[config.mk]
export PLATFORM = asap7
export DESIGN_NAME = rc4_decrypt_loop
export DESIGN_NICKNAME = d
export VERILOG_FILES = /design/src/rtl/rc4_decrypt_loop.sv
export SDC_FILE = /design/constraint.sdc
export NUM_CORES = 1
export LEC_CHECK = 0
export BUFFER_PORTS_ARGS = -buffer_cell BUFx3_ASAP7_75t_R
export CELL_PAD_IN_SITES_DETAIL_PLACEMENT = 0
export CELL_PAD_IN_SITES_GLOBAL_PLACEMENT = 2
export CORE_MARGIN = 2
export CORE_UTILIZATION = 35
export CORNER = TC
export CTS_CLUSTER_DIAMETER = 30
export DETAILED_ROUTE_END_ITERATION = 8
export PLACE_DENSITY = 0.72
export SLEW_MARGIN = 20
export SYNTH_ARGS = -nofsm -noshare
export SYNTH_HDL_FRONTEND = slang
export SYNTH_SLANG_ARGS = --single-unit
[constraint.sdc]
# times in ps, capacitances in fF
create_clock -name clok -period 370 [get_ports clok]
set_clock_uncertainty 5 [all_clocks]
set_input_delay 74 -clock clok [delete_from_list [all_inputs] [get_ports clok]]
set_output_delay 74 -clock clok [all_outputs]
set_load 5 [all_outputs]
[src/rtl/rc4_decrypt_loop.sv]
// RC4 PRGA/decrypt loop: generates the keystream from the permuted S memory,
// decrypts the ROM message byte by byte and hands each character to check_char.
// Optional early reject of non-lowercase/non-space characters: RC4_EARLY_REJECT_EN.
//
// state    | meaning
// ---------+-----------------------------------------------------------
// IDLE     | waiting for start from the key-scheduling loop
// INC_I    | i <= i+1, present S[i] address
// WAIT_SI  | S memory read latency
// READ_SI  | capture S[i], j <= j+S[i], present S[j] address
// WAIT_SJ  | S memory read latency
// READ_SJ  | capture S[j]
// WR_I     | write S[i] <= S[j]
// WR_J     | write S[j] <= S[i]
// ADDR_F   | present S[S[i]+S[j]] and ROM[k] addresses
// WAIT_F   | S/ROM read latency
// READ_F   | capture keystream byte f and encrypted byte
// WR_DEC   | write decrypted byte to RAM, latch char_out
// EMIT     | raise new_char (or reject) for one cycle
// WAIT_ACK | wait for check_char to accept the character
// DONE     | all MSG_LEN characters accepted
module rc4_decrypt_loop #(
  parameter int MSG_LEN = 32,
  parameter int K_W     = 6
) (
  input  logic           clok,
  input  logic           resetm,
  input  logic           start,
  input  logic           start_over,
  input  logic           char_ack,
  output logic [7:0]     s_addr,
  output logic [7:0]     s_wrdata,
  output logic           s_wren,
  input  logic [7:0]     s_rddata,
  output logic [4:0]     rom_addr,
  input  logic [7:0]     rom_rddata,
  output logic [4:0]     dec_addr,
  output logic [7:0]     dec_wrdata,
  output logic           dec_wren,
  output logic [7:0]     char_out,
  output logic           new_char,
  output logic [K_W-1:0] char_count,
  output logic           busy,
  output logic           done,
  output logic           reject
);

  typedef enum logic [3:0] {
    IDLE,
    INC_I,
    WAIT_SI,
    READ_SI,
    WAIT_SJ,
    READ_SJ,
    WR_I,
    WR_J,
    ADDR_F,
    WAIT_F,
    READ_F,
    WR_DEC,
    EMIT,
    WAIT_ACK,
    DONE
  } state_t;

  state_t         state;
  state_t         state_nx;
  logic [7:0]     i;
  logic [7:0]     j;
  logic [7:0]     si;
  logic [7:0]     sj;
  logic [7:0]     f;
  logic [7:0]     enc;
  logic [K_W-1:0] k;
  logic [7:0]     dec_byte;
  logic           in_busy;
  logic           last_char;

  assign in_busy    = (state != IDLE) && (state != DONE);
  assign busy       = in_busy;
  assign done       = (state == DONE);
  assign char_count = k;
  assign dec_byte   = f ^ enc;
  assign last_char  = (k == K_W'(MSG_LEN - 1));

`ifdef RC4_EARLY_REJECT_EN
  logic rej_pend;
  logic reject_q;
  logic char_bad;

  assign char_bad = !(((dec_byte >= 8'd97) && (dec_byte <= 8'd122)) || (dec_byte == 8'd32));
  assign reject   = reject_q;
`else
  assign reject = 1'b0;
`endif

  always_ff @(posedge clok) begin
    if (resetm) begin
      state <= IDLE;
    end else begin
      state <= state_nx;
    end
  end

  always_comb begin
    state_nx = state;
    case (state)
      IDLE:     if (start) state_nx = INC_I;
      INC_I:    state_nx = WAIT_SI;
      WAIT_SI:  state_nx = READ_SI;
      READ_SI:  state_nx = WAIT_SJ;
      WAIT_SJ:  state_nx = READ_SJ;
      READ_SJ:  state_nx = WR_I;
      WR_I:     state_nx = WR_J;
      WR_J:     state_nx = ADDR_F;
      ADDR_F:   state_nx = WAIT_F;
      WAIT_F:   state_nx = READ_F;
      READ_F:   state_nx = WR_DEC;
      WR_DEC:   state_nx = EMIT;
      EMIT: begin
`ifdef RC4_EARLY_REJECT_EN
        state_nx = rej_pend ? IDLE : WAIT_ACK;
`else
        state_nx = WAIT_ACK;
`endif
      end
      WAIT_ACK: if (char_ack) state_nx = last_char ? DONE : INC_I;
      DONE:     if (start) state_nx = INC_I;
      default:  state_nx = IDLE;
    endcase
    // abort beats everything, including a simultaneous char_ack or start
    if (start_over) state_nx = IDLE;
  end

  always_ff @(posedge clok) begin
    if (resetm) begin
      i          <= 8'd0;
      j          <= 8'd0;
      k          <= '0;
      si         <= 8'd0;
      sj         <= 8'd0;
      f          <= 8'd0;
      enc        <= 8'd0;
      char_out   <= 8'd0;
      s_addr     <= 8'd0;
      s_wrdata   <= 8'd0;
      s_wren     <= 1'b0;
      rom_addr   <= 5'd0;
      dec_addr   <= 5'd0;
      dec_wrdata <= 8'd0;
      dec_wren   <= 1'b0;
      new_char   <= 1'b0;
`ifdef RC4_EARLY_REJECT_EN
      rej_pend   <= 1'b0;
      reject_q   <= 1'b0;
`endif
    end else begin
      // strobes default low so they are single-cycle and cleared on abort
      s_wren   <= 1'b0;
      dec_wren <= 1'b0;
      new_char <= 1'b0;
`ifdef RC4_EARLY_REJECT_EN
      reject_q <= 1'b0;
`endif
      if (start_over) begin
        i <= 8'd0;
        j <= 8'd0;
        k <= '0;
      end else begin
        case (state)
          IDLE, DONE: begin
            if (start) begin
              i <= 8'd0;
              j <= 8'd0;
              k <= '0;
            end
          end
          INC_I: begin
            i      <= i + 8'd1;
            s_addr <= i + 8'd1;
          end
          READ_SI: begin
            si     <= s_rddata;
            j      <= j + s_rddata;
            s_addr <= j + s_rddata;
          end
          READ_SJ: sj <= s_rddata;
          WR_I: begin
            s_addr   <= i;
            s_wrdata <= sj;
            s_wren   <= 1'b1;
          end
          WR_J: begin
            s_addr   <= j;
            s_wrdata <= si;
            s_wren   <= 1'b1;
          end
          ADDR_F: begin
            s_addr   <= si + sj;
            rom_addr <= 5'(k);
          end
          READ_F: begin
            f   <= s_rddata;
            enc <= rom_rddata;
          end
          WR_DEC: begin
            dec_addr   <= 5'(k);
            dec_wrdata <= dec_byte;
            dec_wren   <= 1'b1;
            char_out   <= dec_byte;
`ifdef RC4_EARLY_REJECT_EN
            rej_pend   <= char_bad;
`endif
          end
          EMIT: begin
`ifdef RC4_EARLY_REJECT_EN
            reject_q <= rej_pend;
            new_char <= !rej_pend;
            rej_pend <= 1'b0;
`else
            new_char <= 1'b1;
`endif
          end
          WAIT_ACK: if (char_ack) k <= k + 1'b1;
          default: ;
        endcase
      end
    end
  end

endmodule

* Yosys cells after proc, flatten, opt, wreduce, memory -nomap -nowiden
Index checks and enable logic that the tools add are counted.
** Storage, ports and cells
- Register bits after elaboration :: 95
- Latch bits :: 0
- RAM bits :: 0
- Bits in read-only memories :: 0
- Logic and storage cells :: 77
- Memories kept :: 0
** Operators by class
- Add/sub/neg operators :: 4
- $mul :: 0
- Div/mod/pow operators :: 0
- $lt $le $gt $ge :: 0
- Eq/ne operators :: 18
- Shift-type cells :: 0
- Multiplexer cells :: 15
- Bitwise logic cells :: 2
- Reductions and logical operators :: 22
** Operator list (count)
- case mux 4 bit (14 select lines) :: 1
- case mux 8 bit (2 select lines) :: 3
- case mux 8 bit (5 select lines) :: 1
- == test 4 bit (second input constant) :: 7
- AND reduction 2 bit :: 10
- adder 8 bit :: 2
- == test 4 x 3 -> 1 bit (second input constant) :: 4
- 2-to-1 mux 4 bit :: 3
- 2-to-1 mux 6 bit :: 2
- case mux 6 bit (2 select lines) :: 1
- adder 8 x 1 -> 8 bit (second input constant) :: 1
- == test 4 x 2 -> 1 bit (second input constant) :: 2
- 2-to-1 mux 8 bit :: 1
- nonzero test 2 bit :: 4
- bitwise XOR 8 bit :: 1
- adder 6 x 1 -> 6 bit (second input constant) :: 1
- == test 6 x 5 -> 1 bit (second input constant) :: 1
- OR reduction 2 bit :: 3
- nonzero test 5 bit :: 1
- == test 4 x 1 -> 1 bit (second input constant) :: 1
- logical NOT 4 bit :: 1
- inequality test 4 bit (second input constant) :: 1
- nonzero test 4 bit :: 1
- 2-to-1 mux 1 bit :: 3
- other kinds (5) :: 5

* Longest topological paths before layout
Gate-level depths: netlist (run 1).
- Word-level depth :: 4
- Depth in mapped cells :: 9
- Depth with buffers taken out :: 9

* Least setup slack after synthesis (run 1)
No wires, ideal clock.
- Kind :: input to register
- Start :: input s_rddata[0]
- End :: register s_addr[2]
- Arrival time :: 324.8 ps
- Required time :: 358.2 ps
- Setup slack :: 33.4 ps
- Stages on the path :: 9
- Cell sequence :: BUFx2 -> AND2x2 -> FAx1 -> XNOR2x2 -> XNOR2x2 -> OA222x2 -> INVx1 -> OR3x1 -> OA211x2
** On the way
- Word-level cells in the longest chain between the ends :: 2
** Ends and longest elaborated chain
- start: declaration :: line 34 : input logic [7:0] s_rddata,
- adder 8 bit :: line 185 : s_addr <= j + s_rddata;
- case mux 8 bit (5 select lines) :: line 170 : case (state)
- end signal: assignment :: line 185
- end signal: assignment :: line 189 : s_addr <= i;
- end signal: assignment :: line 194 : s_addr <= j;
- end: declaration :: line 31 : output logic [7:0] s_addr,
Every way passes these cells.
A chain may end at the register's enable or synchronous reset.

* Worst setup path after layout (run 1)
- Start :: register state[2]
- End :: output busy
** On the way
- Word-level cells in the longest chain between the ends :: 2
** Ends and longest elaborated chain
- start: declaration :: line 66 : state_t state;
- start signal: assignment :: line 101 : state <= state_nx;
- inequality test 4 bit or nonzero test 4 bit (tied branches) :: line 79 : assign in_busy = (state != IDLE) && (state != DONE);
- logical AND 1 bit (*) :: line 79
- end: declaration :: line 43 : output logic busy,
Every way passes the cells marked *; elsewhere a longest branch is shown, timed or not.

==> impl_metrics.tcl, run 1 <==
set metrics [dict create \
    synth_top_area_frac 0.3353 \
    ios 75 \
    core_um2 231.1 \
    cts_tree "done" \
    start_util 0.3576 \
    min_period_ps 344.5 \
    r2r-end "s_addr[0]" \
    path_common_cell "BUFx3" \
    synth_nets 665 \
    wl_m4_um 153 \
    tightest_slew_ps 137.4 \
    crit_family "flip-flops" \
    rsz0062_at_grt "false" \
    cp.required_ps 291 \
    drt_wl_total_um 1924 \
    max_cap_viol_count 0 \
    crit_path_max_fanout 10 \
    place_hpwl_um 1437 \
    path_depth 4 \
    gr-total-overflow 0 \
    fin_nets 711 \
    insertion_delay_ps 70 \
    die_w_um 19.36 \
    place_area_um2 89.55 \
    grt_max_degree 54 \
    holdWs_ps 24.91 \
    drtPass1Iterations 4 \
    cts-htree-levels 3 \
    finalSetupViolCount 0 \
    fmax_mhz 2903 \
    row_count 56 \
    cts_root_buffer "BUFx4" \
    layout_common_cells "95 x DFFHQNx1, 93 x BUFx3, 71 x OA211x2, 66 x INVx1, 45 x OR3x1" \
    clock_sinks 95 \
    critPathKind "register to output port" \
    ctsHoldBuffers 0 \
    ys.flop_type "DFFHQNx1" \
    diodes 0 \
    synth_top_area_cell "DFFHQNx1" \
    wl_per_cell_um 2.390 \
    vias_per_cell 7.335 \
    drc_errors 0 \
    top_layer "M5" \
    cts_made_buffers 9 \
    min_to "enc[3]" \
    maxSlewHeadroom 0.5706 \
    reg2reg_from "state[2]" \
    total_power_mw 0.5759 \
    wl_m3_um 837 \
    slew_violations 0 \
    crit_start "state[2]" \
    p_per_area_nw_per_um2 6245 \
    post_cts_resized 0 \
    outcome "completed" \
    yosysSeqAreaShare 0.3353 \
    peakVddDrop_uv 1928 \
    syn_area_um2 82.63 \
    ys_warn_count 1 \
    synth-seq-cells 95 \
    finalCritPeriodShare 0.9310 \
    max-clock-path-buffers 2 \
    slowest_stage "DFFHQNx1" \
    grt_pass1_vias 5315 \
    cpPeakStageDelay_ps 88 \
    synth_area_leaders "DFFHQNx1 34%, OA211x2 10%, OR3x1 4.8%" \
    die_height_um 19.36 \
    layout_commonest_cell "DFFHQNx1" \
    postRouteAntennaNets 0 \
    fin_tns_setup_ps 0 \
    place_congestion 0.5653 \
    async_flop_share 0 \
    r2r_slack_ps 32 \
    cp.arrival_ps 265 \
    yosysUniqueCellTypes 46 \
    final_hold_viol_count 0 \
    end_kind "output port" \
    hp-class "input pin to register" \
    portBuffers 73 \
    grt_pass1_wl_um 2948 \
    hold_path.startpoint "rom_rddata[3]" \
    drt_iter0_drc 164 \
    track_usage 0.06170 \
    avgSynthCellArea_um2 0.1287 \
    crit_buf_inv 2 \
    path_cells "BUFx3, AND3x1, OAI21x1, BUFx3" \
    m2Wirelength_um 886 \
    critPathLaunchType "register" \
    path_clk_slew_ps 34 \
    r2r_cells 6 \
    syn_inst 642 \
    fin_area_um2 92.20 \
    cts_setup_buffers 0 \
    vias 5905 \
    die_area_um2 375.0 \
    p_leak_nw 95.48 \
    holdPathStages 2 \
    area_delta_synth_final_pct 11.59 \
    drive_above_1_share 0.4517 \
]
## where the power goes
group	internal (mW)	switching, mW	leakage (nW)
sequential	0.304	0.00176	20.8
combinational	0.0207	0.0285	71.7
clock	0.102	0.119	3.00
## through the flow
step	instances	utilization	setup slack [ps]
after floorplan	642	-	33.41
after global placement	789	0.3876	29.57
after detailed placement	789	0.3876	28.76
after CTS	805	0.3990	24.55
after global routing	805	0.3990	15.56
final	805	0.3990	25.51
## metal layers
layer / vias up / GRT usage
M7: - / 0
M6: 0 / 0
M5: 0 / 0.01665
M4: 31 / 0.01819
M3: 258 / 0.1092
M2: 3298 / 0.1583
M1: 2318 / -
## cells by family after synthesis
group | count (synthesis) | synth area share
simple gates | 199 | 0.2220
compound gates | 178 | 0.2687
buf+inv | 126 | 0.09158
flops | 95 | 0.3353
xor+xnor | 33 | 0.06423
fa+ha+maj | 10 | 0.01765
other cells | 1 | 0.0005294
## worst max path at each step
stage / end / slack (ps)
floorplan: s_addr[2] / 33
detailed placement: s_addr[2] / 29
CTS: busy / 25
global route: busy / 16
global placement: s_addr[2] / 30
finish: busy / 26
## Yosys cell counts, types with 5 or more instances
| cell | count |
|---|---|
| OA21x2 | 34 |
| AND3x1 | 15 |
| AOI211x1 | 9 |
| OAI21x1 | 7 |
| AND4x1 | 6 |
| AO21x1 | 10 |
| OR5x1 | 5 |
| AO32x1 | 5 |
| AND2x2 | 18 |
| OR3x1 | 45 |
| NAND2x1 | 44 |
| NOR2x1 | 29 |
| OA211x2 | 71 |
| OAI22x1 | 7 |
| XOR2x2 | 16 |
| OR4x1 | 5 |
| OR2x2 | 21 |
| BUFx2 | 53 |
| MAJx2 | 8 |
| INVx1 | 66 |
| DFFHQNx1 | 95 |
| XNOR2x2 | 16 |
| AOI21x1 | 11 |
## final cells by class
| cell class | instances | area [um2] |
|---|---|---|
| clock buffer | 12 | 1.764 |
| clock inverter | 4 | 0.8894 |
| fill | 1157 | 138.9 |
| inverter | 67 | 2.945 |
| multi-input combinational | 420 | 47.31 |
| sequential | 95 | 27.70 |
| tap | 112 | 3.266 |
| tie | 1 | 0.04374 |
| timing repair buffer | 94 | 8.281 |
## worst register-to-register path: cells and delay by family (launching register included)
| kind | cells | stage delay (ps) |
|---|---|---|
| simple gates | 3 | 119 |
| flops | 1 | 88 |
| compound gates | 2 | 80 |
| buf+inv | 1 | 44 |
(Power assumes the default switching activity.)
==> inputs of run 2 (changes only) <==
--- a/config.mk
+++ b/config.mk
@@ -6,14 +6,14 @@
 export NUM_CORES = 1
 export LEC_CHECK = 0
 export BUFFER_PORTS_ARGS = -buffer_cell BUFx3_ASAP7_75t_R
-export CELL_PAD_IN_SITES_DETAIL_PLACEMENT = 0
-export CELL_PAD_IN_SITES_GLOBAL_PLACEMENT = 2
+export CELL_PAD_IN_SITES_DETAIL_PLACEMENT = 1
+export CELL_PAD_IN_SITES_GLOBAL_PLACEMENT = 1
 export CORE_MARGIN = 2
 export CORE_UTILIZATION = 35
 export CORNER = TC
 export CTS_CLUSTER_DIAMETER = 30
 export DETAILED_ROUTE_END_ITERATION = 8
-export PLACE_DENSITY = 0.72
+export PLACE_DENSITY = 0.62
 export SLEW_MARGIN = 20
 export SYNTH_ARGS = -nofsm -noshare
 export SYNTH_HDL_FRONTEND = slang
==> impl_metrics.tcl, run 2 (synthesis results as in run 1) <==
set metrics [dict create \
    outcome "completed" \
    diodes 0 \
    fin_tns_setup_ps 0 \
    fmax_mhz 2954 \
    critPathLaunchType "register" \
    holdWs_ps 27.86 \
    vias 5991 \
    m2Wirelength_um 887 \
    tightest_slew_ps 159.2 \
    start_util 0.3576 \
    place_ws_ps 28.85 \
    grt_pass1_vias 5642 \
    clockPowerShare 0.390 \
    row_count 56 \
    min_period_ps 338.5 \
    swShare 0.2445 \
    p_per_area_nw_per_um2 6332 \
    ctsHoldBuffers 0 \
    drc_errors 0 \
    hp-class "input pin to register" \
    holdPathStages 2 \
    drive_above_1_share 0.4501 \
    pwr-share-seq 0.526 \
    maxSlewHeadroom 0.5025 \
    postRouteAntennaNets 0 \
    fin_nets 709 \
    cpPeakStageDelay_ps 78 \
    crit_path_max_fanout 8 \
    slew_violations 0 \
    path_clk_slew_ps 30 \
    insertion_delay_ps 68 \
    max_cap_viol_count 0 \
    place_hpwl_um 1517 \
    cts_tree "done" \
    drtPass1Iterations 4 \
    clock_sinks 95 \
    grt_max_degree 42 \
    setup_ws_ps 31.51 \
    path_depth 4 \
    path_common_cell "BUFx3" \
    wl_m4_um 140 \
    slowest_stage "DFFHQNx1" \
    n_fill_cell 1395 \
    gr-total-overflow 0 \
    rsz0062_at_grt "false" \
    area_delta_synth_final_pct 11.01 \
    ios 75 \
    r2r_cells 6 \
    drt_iter0_drc 171 \
    finalSetupViolCount 0 \
    portBuffers 73 \
    post_cts_resized 0 \
    cts-htree-levels 3 \
    cts_root_buffer "BUFx4" \
    grt_pass1_wl_um 3064 \
    die_height_um 19.36 \
    cts_setup_buffers 0 \
    crit_family "flip-flops" \
    layout_commonest_cell "DFFHQNx1" \
    critPathKind "register to output port" \
    final_hold_viol_count 0 \
    p_sw_mw 0.1420 \
    max-clock-path-buffers 2 \
    place_congestion 0.5469 \
    finalCritPeriodShare 0.9148 \
    die_area_um2 375.0 \
    wl_per_cell_um 2.499 \
    core_um2 231.1 \
    path_cells "BUFx3, NOR2x1, AND3x1, BUFx3" \
    combinationalPowerShare 0.084 \
    vias_per_cell 7.461 \
    internal_power_mw 0.4387 \
    cp.arrival_ps 259 \
    crit_buf_inv 2 \
    cts_made_buffers 9 \
    wl_m3_um 925 \
    peakVddDrop_uv 2249 \
    track_usage 0.06405 \
    drt_wl_total_um 2007 \
    p_leak_nw 95.44 \
    cp.required_ps 291 \
    die_w_um 19.36 \
    layout_common_cells "95 x DFFHQNx1, 91 x BUFx3, 71 x OA211x2, 66 x INVx1, 45 x OR3x1" \
    end_kind "output port" \
]
## run 2: cell types whose count changed in the layout (fill, tap and decap cells not counted), sizes merged
cell     change
INV          +2
CKINVDC      -2
BUF          -2
## run 2: layout make-up
class | instances | area, um2 | share of cell area
clock buffers | 12 | 1.997 | 0.02178
flip-flops and latches | 95 | 27.70 | 0.3020
clock inverters | 4 | 0.3499 | 0.003815
well taps | 112 | 3.266 | 0.03561
multi-input cells | 420 | 47.31 | 0.5158
tie cells | 1 | 0.04374 | 0.0004769
inverters | 67 | 2.945 | 0.03211
repair buffers | 92 | 8.106 | 0.08838
## run 2: power by group through the flow
stage | logic [mW] | clock network (mW) | registers [mW]
2_1_floorplan | 0.0385 | 0 | 0.318
3_3_place_gp | 0.0488 | 0 | 0.319
3_5_place_dp | 0.0491 | 0 | 0.319
4_1_cts | 0.0492 | 0.231 | 0.306
5_1_grt | 0.0513 | 0.238 | 0.306
6_report | 0.0488 | 0.226 | 0.306
## run 2: worst paths after layout
kind	to	slack [ps]	startpoint
max	done	32	state[3]
min	enc[4]	28	rom_rddata[4]
max reg2reg	s_addr[2]	33	state[0]
min reg2reg	char_count[5]	47	char_count[5]
## run 2: metrics by stage
| stage | std cells | total power [mW] | utilization | cell area (um2) |
|---|---|---|---|---|
| finish | 803 | 0.5808 | 0.3970 | 91.72 |
| global route | 803 | 0.5951 | 0.3970 | 91.72 |
| CTS | 803 | 0.5862 | 0.3970 | 91.72 |
| detailed placement | 787 | 0.3683 | 0.3868 | 89.38 |
| global placement | 787 | 0.3680 | 0.3868 | 89.38 |
| floorplan | 642 | 0.3566 | - | 82.62 |
## run 2: metal layers
layer	part of all wire	track usage
M6	0	0
M7	0	0
M5	0.027	0.01524
M3	0.46	0.1237
M2	0.44	0.1537
M4	0.070	0.01893
==> inputs of run 3 (changes only) <==
--- a/config.mk
+++ b/config.mk
@@ -14,6 +14,7 @@
 export CTS_CLUSTER_DIAMETER = 30
 export DETAILED_ROUTE_END_ITERATION = 8
 export PLACE_DENSITY = 0.62
+export REMOVE_ABC_BUFFERS = 1
 export SLEW_MARGIN = 20
 export SYNTH_ARGS = -nofsm -noshare
 export SYNTH_HDL_FRONTEND = slang
==> impl_metrics.tcl, run 3 (synthesis results as in run 1) <==
set metrics [dict create \
    clock_sinks 95 \
    slew_violations 0 \
    post_cts_resized 0 \
    vias_per_cell 7.474 \
    cts_setup_buffers 0 \
    vias 5987 \
    max_cap_viol_count 0 \
    finalCritPeriodShare 0.9391 \
    grt_max_degree 58 \
    peakVddDrop_uv 2350 \
    portBuffers 73 \
    insertion_delay_ps 68 \
    critPathKind "register to output port" \
    die_area_um2 375.0 \
    p_leak_nw 94.26 \
    area_delta_synth_final_pct 10.29 \
    outcome "completed" \
    start_util 0.3576 \
    final_cells 801 \
    p_per_area_nw_per_um2 6058 \
    tightest_slew_ps 154.3 \
    maxSlewHeadroom 0.5177 \
    cts_made_buffers 9 \
    grt_pass1_vias 5736 \
    cts_tree "done" \
    ctsHoldBuffers 0 \
    finalSetupViolCount 0 \
    cp.arrival_ps 268 \
    place_congestion 0.5711 \
    cp.required_ps 291 \
    place_hpwl_um 1498 \
    gr-total-overflow 0 \
    critPathLaunchType "register" \
    fin_nets 707 \
    final_hold_viol_count 0 \
    track_usage 0.06458 \
    core_um2 231.1 \
    drtPass1Iterations 4 \
    setup_ws_ps 22.52 \
    postRouteAntennaNets 0 \
    die_w_um 19.36 \
    rsz0062_at_grt "false" \
    layout_commonest_cell "DFFHQNx1" \
    cts-htree-levels 3 \
    placed_cells 785 \
    place_ws_ps 30.59 \
    ios 75 \
    grt_pass1_wl_um 3093 \
    drive_above_1_share 0.4485 \
    die_height_um 19.36 \
    path_clk_slew_ps 32 \
    drc_errors 0 \
    min_period_ps 347.5 \
    max-clock-path-buffers 2 \
    wl_per_cell_um 2.502 \
    hp-class "input pin to register" \
    end_kind "output port" \
    layout_common_cells "95 x DFFHQNx1, 89 x BUFx3, 71 x OA211x2, 66 x INVx1, 45 x OR3x1" \
    fin_tns_setup_ps 0 \
    drt_iter0_drc 90 \
    cts_root_buffer "BUFx4" \
    crit_path_max_fanout 9 \
    row_count 56 \
    drt_wl_total_um 2004 \
    fmax_mhz 2878 \
    diodes 0 \
]
[run 3: cell count changes in the layout (fill, tap and decap cells not counted)]
cell / previous run / this run
BUFx24: 2 / 1
BUFx4f: 0 / 2
BUFx2: 0 / 1
BUFx10: 1 / 0
INVx6: 0 / 1
BUFx3: 91 / 89
INVx5: 2 / 0
[run 3: worst paths after layout]
check / to / start / slack, ps / cells past startpoint
setup / recovery: busy / state[1] / 23 / 4
hold / removal: enc[7] / rom_rddata[7] / 28 / 2
hold reg to reg: char_count[5] / char_count[5] / 47 / 1
setup reg to reg: s_addr[0] / state[2] / 36 / 6
[run 3: critical path, cell delays in order, from the launching register on]
cell and delay (ps):
DFFHQNx1 92, BUFx3 38, AND3x1 31, OAI21x1 14, BUFx3 26
[run 3: report_power, final]
group	switching, mW	leakage, nW	internal (mW)
sequential	0.00175	20.8	0.304
combinational	0.0284	71.0	0.0199
clock	0.111	2.44	0.0875
total	0.141	94.3	0.411
[run 3: per-stage QoR]
stage | power, mW | utilization | instance area [um2] | hold slack, ps
after floorplan | 0.3495 | - | 78.00 | 45.57
after global placement | 0.3675 | 0.3860 | 89.20 | 47.33
after detailed placement | 0.3677 | 0.3860 | 89.20 | 47.74
after CTS | 0.5554 | 0.3944 | 91.13 | 25.57
after global routing | 0.5670 | 0.3944 | 91.13 | 22.38
final | 0.5521 | 0.3944 | 91.13 | 28.06
[run 3: layout make-up]
class	count	area, um2
inverter	67	2.945
sequential	95	27.70
clock inverter	3	0.2624
fill	1372	139.9
clock buffer	13	1.662
multi-input combinational	420	47.31
tie	1	0.04374
tap	112	3.266
timing repair buffer	90	7.932
[run 3: layer usage]
metal | track usage | up-vias | wire length (um)
M7 | 0 | - | 0
M6 | 0 | 0 | 0
M1 | - | 2311 | -
M4 | 0.01777 | 62 | 123
M3 | 0.1312 | 271 | 972
M5 | 0.01514 | 0 | 57
M2 | 0.1487 | 3343 | 850
